[src/rtl/led_fade_pkg.sv]
// Shared definitions for the LED fade driver: channel state encoding,
// brightness width and active-low LED drive levels.
package led_fade_pkg;

  localparam int LVL_W = 4;

  typedef enum logic [3:0] {
    ST_OFF  = 4'b0001,
    ST_RISE = 4'b0010,
    ST_FULL = 4'b0100,
    ST_FALL = 4'b1000
  } fade_state_e;

  localparam logic LED_ON  = 1'b0;
  localparam logic LED_OFF = 1'b1;

endpackage

[src/rtl/led_fade_channel.sv]
// One LED channel: brightness FSM stepped by the shared fade tick, plus the
// registered PWM compare against the shared phase counter.
//
// state | meaning
// OFF   | dark, b=0, waiting for the target to turn on
// RISE  | ramping up one level per step tick (INSTANT_ON=0 only)
// FULL  | held at LVL_MAX while the target stays on
// FALL  | fading down one level per step tick, back to OFF at 0
module led_fade_channel import led_fade_pkg::*; #(
  parameter logic [LVL_W-1:0] LVL_MAX    = 4'd15,
  parameter bit               INSTANT_ON = 1'b1
) (
  input  logic             clk_i,
  input  logic             rst_ni,
  input  logic             en_i,
  input  logic             target_i,
  input  logic             step_tick_i,
  input  logic [LVL_W-1:0] phase_i,
  output logic [LVL_W-1:0] b_o,
  output logic             led_o
);

  fade_state_e      state_q;
  logic [LVL_W-1:0] b_q;
  logic             led_q;

  always_ff @(posedge clk_i or negedge rst_ni) begin
    if (!rst_ni) begin
      state_q <= ST_OFF;
      b_q     <= '0;
      led_q   <= LED_OFF;
    end else if (!en_i) begin
      state_q <= ST_OFF;
      b_q     <= '0;
      led_q   <= LED_OFF;
    end else begin
      led_q <= (phase_i < b_q) ? LED_ON : LED_OFF;
      // A target change always takes priority over a coincident step tick.
      case (state_q)
        ST_OFF: begin
          if (target_i) begin
            if (INSTANT_ON) begin
              b_q     <= LVL_MAX;
              state_q <= ST_FULL;
            end else begin
              state_q <= ST_RISE;
            end
          end
        end
        ST_RISE: begin
          if (!target_i) begin
            state_q <= ST_FALL;
          end else if (step_tick_i) begin
            if (b_q >= LVL_MAX - 4'd1) begin
              b_q     <= LVL_MAX;
              state_q <= ST_FULL;
            end else begin
              b_q <= b_q + 4'd1;
            end
          end
        end
        ST_FULL: begin
          if (!target_i) state_q <= ST_FALL;
        end
        ST_FALL: begin
          if (target_i) begin
            if (INSTANT_ON) begin
              b_q     <= LVL_MAX;
              state_q <= ST_FULL;
            end else begin
              state_q <= ST_RISE;
            end
          end else if (step_tick_i) begin
            if (b_q <= 4'd1) begin
              b_q     <= '0;
              state_q <= ST_OFF;
            end else begin
              b_q <= b_q - 4'd1;
            end
          end
        end
        default: begin
          state_q <= ST_OFF;
          b_q     <= '0;
        end
      endcase
    end
  end

  assign b_o   = b_q;
  assign led_o = led_q;

endmodule

[src/rtl/led_fade_driver.sv]
// Drives four active-low board LEDs from the sequencer pattern with per-LED
// PWM brightness, instant (or ramped) turn-on and a fading comet tail.
module led_fade_driver import led_fade_pkg::*; #(
  parameter logic [31:0]      SLOT_MAX   = 32'd77,
  parameter logic [LVL_W-1:0] LVL_MAX    = 4'd15,
  parameter logic [31:0]      STEP_MAX   = 32'd3_906_249,
  parameter bit               INSTANT_ON = 1'b1
) (
  input  logic       clk_125mhz,
  input  logic       rst,
  input  logic [3:0] led_in,
  input  logic       en,
  output logic [3:0] led_out
);

  logic [3:0]       led_in_q;
  logic [31:0]      slot_q;
  logic [31:0]      step_q;
  logic [LVL_W-1:0] phase_q;
  logic             step_tick;
  // Per-channel brightness is left as a probe point; nothing at this level uses it.
  logic [LVL_W-1:0] lvl_unused [4];

  always_ff @(posedge clk_125mhz or negedge rst) begin
    if (!rst) begin
      led_in_q <= 4'b1111;
      slot_q   <= '0;
      phase_q  <= '0;
      step_q   <= '0;
    end else begin
      led_in_q <= led_in;
      if (!en) begin
        slot_q  <= '0;
        phase_q <= '0;
        step_q  <= '0;
      end else begin
        if (slot_q == SLOT_MAX) begin
          slot_q  <= '0;
          phase_q <= (phase_q == LVL_MAX - 4'd1) ? '0 : phase_q + 4'd1;
        end else begin
          slot_q <= slot_q + 32'd1;
        end
        step_q <= (step_q == STEP_MAX) ? '0 : step_q + 32'd1;
      end
    end
  end

  assign step_tick = en && (step_q == STEP_MAX);

  for (genvar gi = 0; gi < 4; gi++) begin : g_ch
    led_fade_channel #(
      .LVL_MAX    (LVL_MAX),
      .INSTANT_ON (INSTANT_ON)
    ) u_ch (
      .clk_i       (clk_125mhz),
      .rst_ni      (rst),
      .en_i        (en),
      .target_i    (led_in_q[gi] == LED_ON),
      .step_tick_i (step_tick),
      .phase_i     (phase_q),
      .b_o         (lvl_unused[gi]),
      .led_o       (led_out[gi])
    );
  end

endmodule

[config.mk]
export PLATFORM = asap7
export DESIGN_NAME = led_fade_driver
export DESIGN_NICKNAME = d
export VERILOG_FILES = /design/src/rtl/led_fade_pkg.sv /design/src/rtl/led_fade_channel.sv /design/src/rtl/led_fade_driver.sv
export SDC_FILE = /design/constraint.sdc
export NUM_CORES = 1
export LEC_CHECK = 0
export BUFFER_PORTS_ARGS = -buffer_cell BUFx2_ASAP7_75t_R
export CORE_AREA = 1 1 19.3 21.3
export CORNER = BC
export DETAILED_ROUTE_END_ITERATION = 10
export DIE_AREA = 0 0 20.3 22.3
export GPL_ROUTABILITY_DRIVEN = 0
export GPL_TIMING_DRIVEN = 0
export PLACE_DENSITY = 0.44
export SYNTH_ARGS = -nofsm -noshare
export SYNTH_HDL_FRONTEND = slang
export SYNTH_SLANG_ARGS = --single-unit
export TNS_END_PERCENT = 20
[constraint.sdc]
# times in ps, capacitances in fF
create_clock -name clk_125mhz -period 300 [get_ports clk_125mhz]
set_clock_uncertainty 5 [all_clocks]
set_input_delay 15 -clock clk_125mhz [delete_from_list [all_inputs] [get_ports clk_125mhz]]
set_output_delay 15 -clock clk_125mhz [all_outputs]
set_load 10 [all_outputs]
==> results.toml, run 1 <==
[yosys]
yosysWarnings = 1
avgSynthCellArea_sq_um = 0.144
post_synth_inst_count = 602
synth_cell_type_count = 35
synth_seq_cells = 104
yosysSeqAreaShare_pct = 45.3
syn_area_sq_um = 87.0

[sta]
worst_slew_pin_slew_ps = 91.6
fin_crit_sh_pct = 93.1
timing.final.ws_setup_ps = 20.8
finalCriticalPeriod_ps = 279
fmax_ghz = 3.58
finalSetupViolations = 0
hold_viol = 0
worst_hold_slack_ps = 6.08
setup_tns_ps = 0
timing.final.max_slew_violations = 0
relSlewSlack_pct = 71.4
rsz0062_at_grt = "false"

[cells_and_area]
layout.cells.non_filler = 906
fill_cells = 1692
finish.instance_area_sq_um = 101
area_delta_synth_final_pct = 16.5
layout-drive-gt1-share_pct = 26.0
final_core_util_pct = 27.8
finalNetCount = 760
diodes = 0

[critical_path]
r2r_slack_ps = 21
path_max_fanout = 9
critPathLaunchType = "register"
cp-end-kind = "register"
worstPathRequired_ps = 336
path_class = "register to register"
arrival_ps = 315

[floorplan]
core_sq_um = 365
ios = 11
die_h_um = 22.3
initial_core_util_pct = 23.8
dieArea_sq_um = 453
num_rows = 74
die_width_um = 20.3

[worst_hold_path]
hp-class = "input pin to register"

[routing]
avgViaCountPerCell = 6.61
wl_m3_um = 908
drt_iter0_markers = 152
wl_m4_um = 64
drt.antenna.violating_nets = 0
m2_length_um = 765
route.detailed.wl_per_inst_um = 1.94
wirelength_um = 1760
drc = 0
num_vias = 5986
first_pass_iters = 4
dr.max_layer_used = "M5"

[status]
status = "complete, no violations"

[global_routing]
grt_pass1_vias = 5754
overflow = 0
grt_pass1_wl_um = 2870
grt_max_degree = 46
groute.usage.overall_pct = 4.90

[clock_network]
cts_tree = "done"
clk_pin_slew_ps = 25
clk_latency_ps = 54
cts.htree.levels = 3
cts_buffer_depth = 2
cts_sinks = 104
cts_resized = 0
numCtsBuffers = 9
ctsRootBufferMaster = "BUFx4"

[placement]
dp_cells = 865
dp_hpwl_um = 1270
placedInstanceArea_sq_um = 97.2
place_ws_ps = 24.6
numPortBuffers = 10

[pwr]
p_leak_nw = 47.6
total_power_mw = 1.29
irDropWorstVdd_mv = 2.72
powerDensity_nw_per_um2 = 12700

[flow_run]
cap_violations = 0
==> placed cells by master (no fill, tap or decap), types with 12 or more instances in the layout <==
| master | synthesis | final |
|---|---|---|
| BUFx2 | 25 | 59 |
| AOI21x1 | 12 | 12 |
| OAI21x1 | 25 | 25 |
| OA211x2 | 15 | 15 |
| AND4x1 | 22 | 22 |
| OR2x2 | 18 | 18 |
| AO21x1 | 21 | 21 |
| TIEHIx1 | 1 | 104 |
| OA21x2 | 25 | 25 |
| DFFASRHQNx1 | 104 | 104 |
| AND3x1 | 65 | 65 |
| XOR2x2 | 14 | 14 |
| AND2x2 | 24 | 24 |
| OR3x1 | 40 | 40 |
| OR4x1 | 21 | 21 |
| INVx1 | 48 | 48 |
| NAND2x1 | 54 | 54 |
==> metal layers <==
layer | GRT usage (%) | vias up
M5 | 1.01 | 0
M7 | 0 | -
M6 | 0 | 0
M2 | 11.1 | 3468
M3 | 10.3 | 161
M1 | - | 2339
M4 | 1.39 | 18
==> layout make-up <==
class	count	area, sq um	share of cell area (%)
clock inverter	7	1.39	1.37
sequential	104	39.4	38.9
inverter	48	2.10	2.07
tie	104	4.55	4.49
multi-input combinational	419	43.0	42.5
clock buffer	9	0.919	0.907
timing repair buffer	37	3.21	3.17
tap	148	4.32	4.26
buffer	30	2.38	2.35
==> registers in the layout (all words and copies together), names as in the netlist <==
signal	flops
led_in_q	4
g_ch.u_ch.b_o	16
step_q	32
slot_q	32
g_ch.u_ch.state_q	12
g_ch.u_ch.led_o	4
phase_q	4
==> worst max-delay path: stages, from the launching register on <==
cell and delay [ps]:
DFFASRHQNx1 60, OR5x1 48, OR5x1 41, OR3x1 24
BUFx6f 16, OR4x1 29, XOR2x2 26, AND2x2 14
==> logic make-up after synthesis <==
logic type	share of synthesized area (%)
XOR/XNOR	2.77
other	0.0503
adder cells (fa/ha/maj)	1.51
AO/OA/AOI/OAI	15.7
flip-flops	45.3
AND/OR/NAND/NOR	29.5
buffers and inverters	5.15
==> synthesized netlist by cell type <==
cell type | n | area [sq um]
DFFASRHQNx1 | 104 | 39.4
AND3x1 | 65 | 5.69
NAND2x1 | 54 | 4.72
INVx1 | 48 | 2.10
OR3x1 | 40 | 3.50
BUFx2 | 25 | 1.82
OA21x2 | 25 | 2.55
OAI21x1 | 25 | 2.92
AND2x2 | 24 | 2.10
AND4x1 | 22 | 2.25
AO21x1 | 21 | 1.84
OR4x1 | 21 | 2.14
OR2x2 | 18 | 1.57
OA211x2 | 15 | 1.75
XOR2x2 | 14 | 2.25
AOI21x1 | 12 | 1.40
MAJx2 | 10 | 1.31
NOR2x1 | 10 | 0.875
OAI22x1 | 10 | 1.46
OR5x1 | 9 | 1.05
AND5x1 | 8 | 0.933
AO31x2 | 3 | 0.700
BUFx3 | 3 | 0.262
NAND3x1 | 3 | 0.481
AND3x2 | 2 | 0.204
BUFx6f | 2 | 0.292
AO211x2 | 1 | 0.233
AO221x1 | 1 | 0.146
AO22x1 | 1 | 0.131
AOI221x1 | 1 | 0.204
AOI22x1 | 1 | 0.146
NOR3x1 | 1 | 0.160
OA22x2 | 1 | 0.146
TIEHIx1 | 1 | 0.0437
XNOR2x2 | 1 | 0.160
==> final timing paths <==
kind	start	to	depth (start not counted)
max	step_q[0]	step_q[31]	7
min	en	g_ch[2].u_ch.b_o[3]	5
max reg2reg	step_q[0]	step_q[31]	7
min reg2reg	g_ch[0].u_ch.b_o[3]	g_ch[0].u_ch.b_o[3]	1
max in group asynchronous	rst	g_ch[0].u_ch.state_q[0]	7
min in group asynchronous	rst	g_ch[1].u_ch.b_o[3]	5
==> power breakdown <==
group / leakage, nW / switching, mW / total (mW) / internal (mW)
Sequential: 10.9 / 0.0610 / 0.476 / 0.415
Clock: 1.29 / 0.207 / 0.301 / 0.0936
Combinational: 35.5 / 0.264 / 0.508 / 0.244
Total: 47.6 / 0.532 / 1.29 / 0.753
==> repair_timing <==
item,in CTS,in global routing
hold endpoints to repair,68,0
hold buffers,25,0
setup buffers,0,0
Note: power is estimated with default switching activity, not from simulation.
==> run 2: changes to the inputs <==
Settings changed: RECOVER_POWER set to 100.
==> run 2 against run 1 <==
Net effect:
- register-to-register slack hardly changed
- core utilization is 0.15 points lower
- flip-flop and latch count stayed put
- wire length hardly changed
- clock-buffer cell count stayed put
- sequential share of layout area is 0.21 points higher
- fmax hardly changed
- critical path depth stayed put
- hold slack worse by 0.058 ps
- critical path type unchanged
==> results.toml, run 2 (synthesis results as in run 1) <==
[routing]
avgViaCountPerCell = 6.62
wirelength_um = 1760
route.detailed.wl_per_inst_um = 1.94
num_vias = 5996
drc = 0
first_pass_iters = 4
drt_iter0_markers = 142
drt.antenna.violating_nets = 0

[sta]
rsz0062_at_grt = "false"
worst_hold_slack_ps = 6.02
timing.final.ws_setup_ps = 20.8
setup_tns_ps = 0
relSlewSlack_pct = 46.3
fin_crit_sh_pct = 93.1
finalSetupViolations = 0
timing.final.max_slew_violations = 0
fmax_ghz = 3.58
finalCriticalPeriod_ps = 279
worst_slew_pin_slew_ps = 172
hold_viol = 0

[floorplan]
core_sq_um = 365
ios = 11
initial_core_util_pct = 23.8
die_width_um = 20.3
die_h_um = 22.3
num_rows = 74
dieArea_sq_um = 453

[global_routing]
overflow = 0
grt_pass1_wl_um = 2870
groute.usage.overall_pct = 4.90
grtUsagem3_pct = 10.3
grt_max_degree = 46
use_m2_pct = 11.1
grt_busiest_layer = "M2"
grt_pass1_vias = 5754
m4_usage_pct = 1.39

[placement]
placedInstanceArea_sq_um = 97.2
numPortBuffers = 10
dp_hpwl_um = 1270
dp_cells = 865
place_ws_ps = 24.6

[critical_path]
cp_top_family = "simple AND/OR/NAND/NOR gates"
critPathBufInv = 1
worstPathRequired_ps = 336
arrival_ps = 315
crit-reg2reg-launch = "step_q[0]"
worstPathCellList = "OR5x1 -> OR5x1 -> OR3x1 -> BUFx6f -> OR4x1 -> XOR2x2 -> AND2x2"
cp-end-kind = "register"
r2r_slack_ps = 21
cpMostUsedCell = "OR5x1"
reg2reg_depth = 7
path_class = "register to register"
crit_path_max_incr_delay_ps = 60
path_max_fanout = 9
r2r-end = "step_q[31]"
cpMaxStageDelayCell = "DFFASRHQNx1"
critPathLaunchType = "register"

[cells_and_area]
area_delta_synth_final_pct = 15.8
layout-drive-gt1-share_pct = 26.0
final_cell_mix = "DFFASRHQNx1, TIEHIx1, AND3x1, BUFx2, NAND2x1"
final_core_util_pct = 27.6
finish.instance_area_sq_um = 101
diodes = 0
finalNetCount = 760
layout.cells.non_filler = 906

[clock_network]
cts.htree.levels = 3
ctsRootBufferMaster = "BUFx4"
clk_pin_slew_ps = 25
cts_tree = "done"
numCtsBuffers = 9
cts_setup_buffers = 0
clk_latency_ps = 54
cts_resized = 0
cts_sinks = 104
cts_buffer_depth = 2

[worst_hold_path]
hold_path_depth = 5
min_from = "en"
hp-class = "input pin to register"
min_to = "g_ch[2].u_ch.b_o[3]"

[flow_run]
cap_violations = 0

[pwr]
powerDensity_nw_per_um2 = 12700
p_leak_nw = 46.9
irDropWorstVdd_mv = 2.72
total_power_mw = 1.28

[status]
status = "complete, no violations"
[run 2: cell type report]
cell class,count,area [sq um]
Tie cell,104,4.55
Sequential cell,104,39.4
Fill cell,1693,264
Tap cell,148,4.32
Clock buffer,9,0.919
Buffer,30,2.33
Inverter,48,2.10
Clock inverter,7,1.39
Multi-Input combinational cell,419,43.0
Timing Repair Buffer,37,2.70
[run 2: tightest hold or removal path, delay by kind of cell]
family | cells | cell delay (ps)
simple gates | 1 | 18
compound gates | 2 | 18
buf+inv | 2 | 26
[run 2: report_power, final]
part,switching [mW],internal [mW]
clock network,0.208,0.0936
logic,0.263,0.241
registers,0.0611,0.415
total,0.532,0.750
[run 2: how the worst max path moves through the flow]
stage               from         end  slack [ps]  depth (start not counted)
2_1_floorplan  step_q[0]  step_q[31]          37                          7
3_3_place_gp   step_q[0]  step_q[31]          25                          7
3_5_place_dp   step_q[0]  step_q[31]          25                          7
4_1_cts        step_q[0]  step_q[23]          20                          7
5_1_grt        step_q[0]  step_q[20]          11                          8
6_report       step_q[0]  step_q[31]          21                          7
[run 2: repair_timing]
item | in CTS | in global routing
endpoints found under the hold margin | 68 | 0
setup endpoints to repair | 0 | 0
hold buffers | 25 | 0
[run 2: per-layer routing]
metal,up-vias,share of wire [%],wire length [um]
M5,0,1.3,23
M6,0,0,0
M2,3476,44,767
M7,-,0,0
M1,2339,-,-
M4,18,3.6,64
M3,163,51,906
==> run 3: changes to the inputs <==
Settings changed: CELL_PAD_IN_SITES_DETAIL_PLACEMENT set to 1, CELL_PAD_IN_SITES_GLOBAL_PLACEMENT set to 1, PLACE_DENSITY 0.44 to 0.56.
==> run 3 against run 2 <==
Net effect:
- the run now ends with negative hold slack unresolved
- clock power is 3% higher
- clock-buffer cell count is the same
- core utilization about the same
- flip-flop and latch count is the same
- via count stayed put
- sequential power is essentially flat
- hold slack worse by 6.5 ps
==> results.toml, run 3 (synthesis results as in run 1) <==
[status]
status = "complete, but fails checks"
failed_checks = "negative hold slack"

[clock_network]
clk_pin_slew_ps = 26
cts_resized = 0
cts_tree = "done"
cts_setup_buffers = 0
ctsRootBufferMaster = "BUFx4"
numCtsBuffers = 9
cts_sinks = 104
clk_latency_ps = 53
cts.htree.levels = 3
cts_buffer_depth = 2
ctsHoldBuffers = 24

[placement]
place_ws_ps = 24.0
numPortBuffers = 10
placedInstanceArea_sq_um = 97.2
dp_hpwl_um = 1300
dp_cells = 865

[sta]
fmax_ghz = 3.52
fin_crit_sh_pct = 94.7
timing.final.max_slew_violations = 0
timing.final.ws_setup_ps = 16.0
rsz0062_at_grt = "false"
worst_slew_pin_slew_ps = 165
worst_hold_slack_ps = -0.530
hold_viol = 1
finalSetupViolations = 0
relSlewSlack_pct = 48.4
finalCriticalPeriod_ps = 284
setup_tns_ps = 0

[cells_and_area]
layout.cells.non_filler = 905
finish.instance_area_sq_um = 101
area_delta_synth_final_pct = 15.9
final_core_util_pct = 27.6
diodes = 0
layout-drive-gt1-share_pct = 25.9
final_cell_mix = "DFFASRHQNx1, TIEHIx1, AND3x1, BUFx2, NAND2x1"
finalNetCount = 759

[routing]
avgViaCountPerCell = 6.63
drt_iter0_markers = 126
drc = 0
first_pass_iters = 2
wirelength_um = 1770
num_vias = 5996
wl_m4_um = 53
m2_length_um = 759
drt.antenna.violating_nets = 0
route.detailed.wl_per_inst_um = 1.96
wl_m3_um = 931

[global_routing]
groute.usage.overall_pct = 4.84
overflow = 0
grt_max_degree = 45
grt_pass1_vias = 5588
grt_pass1_wl_um = 2850

[critical_path]
crit_path_max_incr_delay_ps = 61
worstPathRequired_ps = 334
path_max_fanout = 10
worst-path-stages = 8
cpMostUsedCell = "OR5x1"
reg2reg_depth = 8
crit-reg2reg-launch = "step_q[0]"
path_class = "register to register"
crit_start = "step_q[0]"
cp-end-kind = "register"
cpMaxStageDelayCell = "DFFASRHQNx1"
critPathBufInv = 2
cp_top_family = "simple AND/OR/NAND/NOR gates"
worstPathCellList = "OR5x1 -> OR5x1 -> BUFx2 -> OR2x2 -> BUFx3 -> OR3x1 -> NAND2x1 -> AND3x1"
arrival_ps = 318
critPathLaunchType = "register"

[floorplan]
die_h_um = 22.3
dieArea_sq_um = 453
initial_core_util_pct = 23.8
num_rows = 74
die_width_um = 20.3
ios = 11
core_sq_um = 365

[worst_hold_path]
hp-class = "input pin to async pin"

[pwr]
p_leak_nw = 46.6
irDropWorstVdd_mv = 2.73
powerDensity_nw_per_um2 = 12800
total_power_mw = 1.29

[flow_run]
cap_violations = 0
-- run 3: changes by cell type in the layout (fill, tap and decap cells not counted) --
cell,change
INVx5,+1
BUFx3,+1
CKINVDCx8,+1
BUFx6f,-2
INVx4,-2
-- run 3: metal layers --
metal / share of wire [%] / track usage (%) / up-vias
M7: 0 / 0 / -
M6: 0 / 0 / 0
M5: 1.6 / 1.22 / 0
M4: 3.0 / 0.856 / 16
M3: 53 / 10.3 / 118
M2: 43 / 11.1 / 3525
M1: - / - / 2337
-- run 3: cell type report --
| class | instances | area, sq um |
|---|---|---|
| multi-input combinational | 419 | 43.0 |
| clock inverter | 7 | 1.63 |
| inverter | 48 | 2.10 |
| sequential | 104 | 39.4 |
| fill | 1897 | 264 |
| buffer | 30 | 2.20 |
| timing repair buffer | 36 | 2.62 |
| clock buffer | 9 | 0.919 |
| tie | 104 | 4.55 |
| tap | 148 | 4.32 |
-- run 3: final timing paths --
| check | end | slack (ps) |
|---|---|---|
| max | step_q[20] | 16 |
| min | g_ch[1].u_ch.b_o[3] | -0.5 |
| max reg2reg | step_q[20] | 16 |
| min reg2reg | g_ch[0].u_ch.b_o[3] | 38 |
| max in group asynchronous | led_in_q[0] | 96 |
| min in group clk_125mhz | g_ch[2].u_ch.b_o[3] | 6 |
-- run 3: power breakdown --
part           total (mW)  switching, mW  internal, mW
Combinational       0.505          0.264         0.241
Sequential          0.477         0.0616         0.415
Clock               0.311          0.214        0.0971
Total                1.29          0.540         0.754
-- run 3: worst reg2reg max path, stage delays in order (launching register included) --
cell	delay, ps
DFFASRHQNx1	61
OR5x1	49
OR5x1	39
BUFx2	26
OR2x2	20
BUFx3	17
OR3x1	26
NAND2x1	9
AND3x1	19
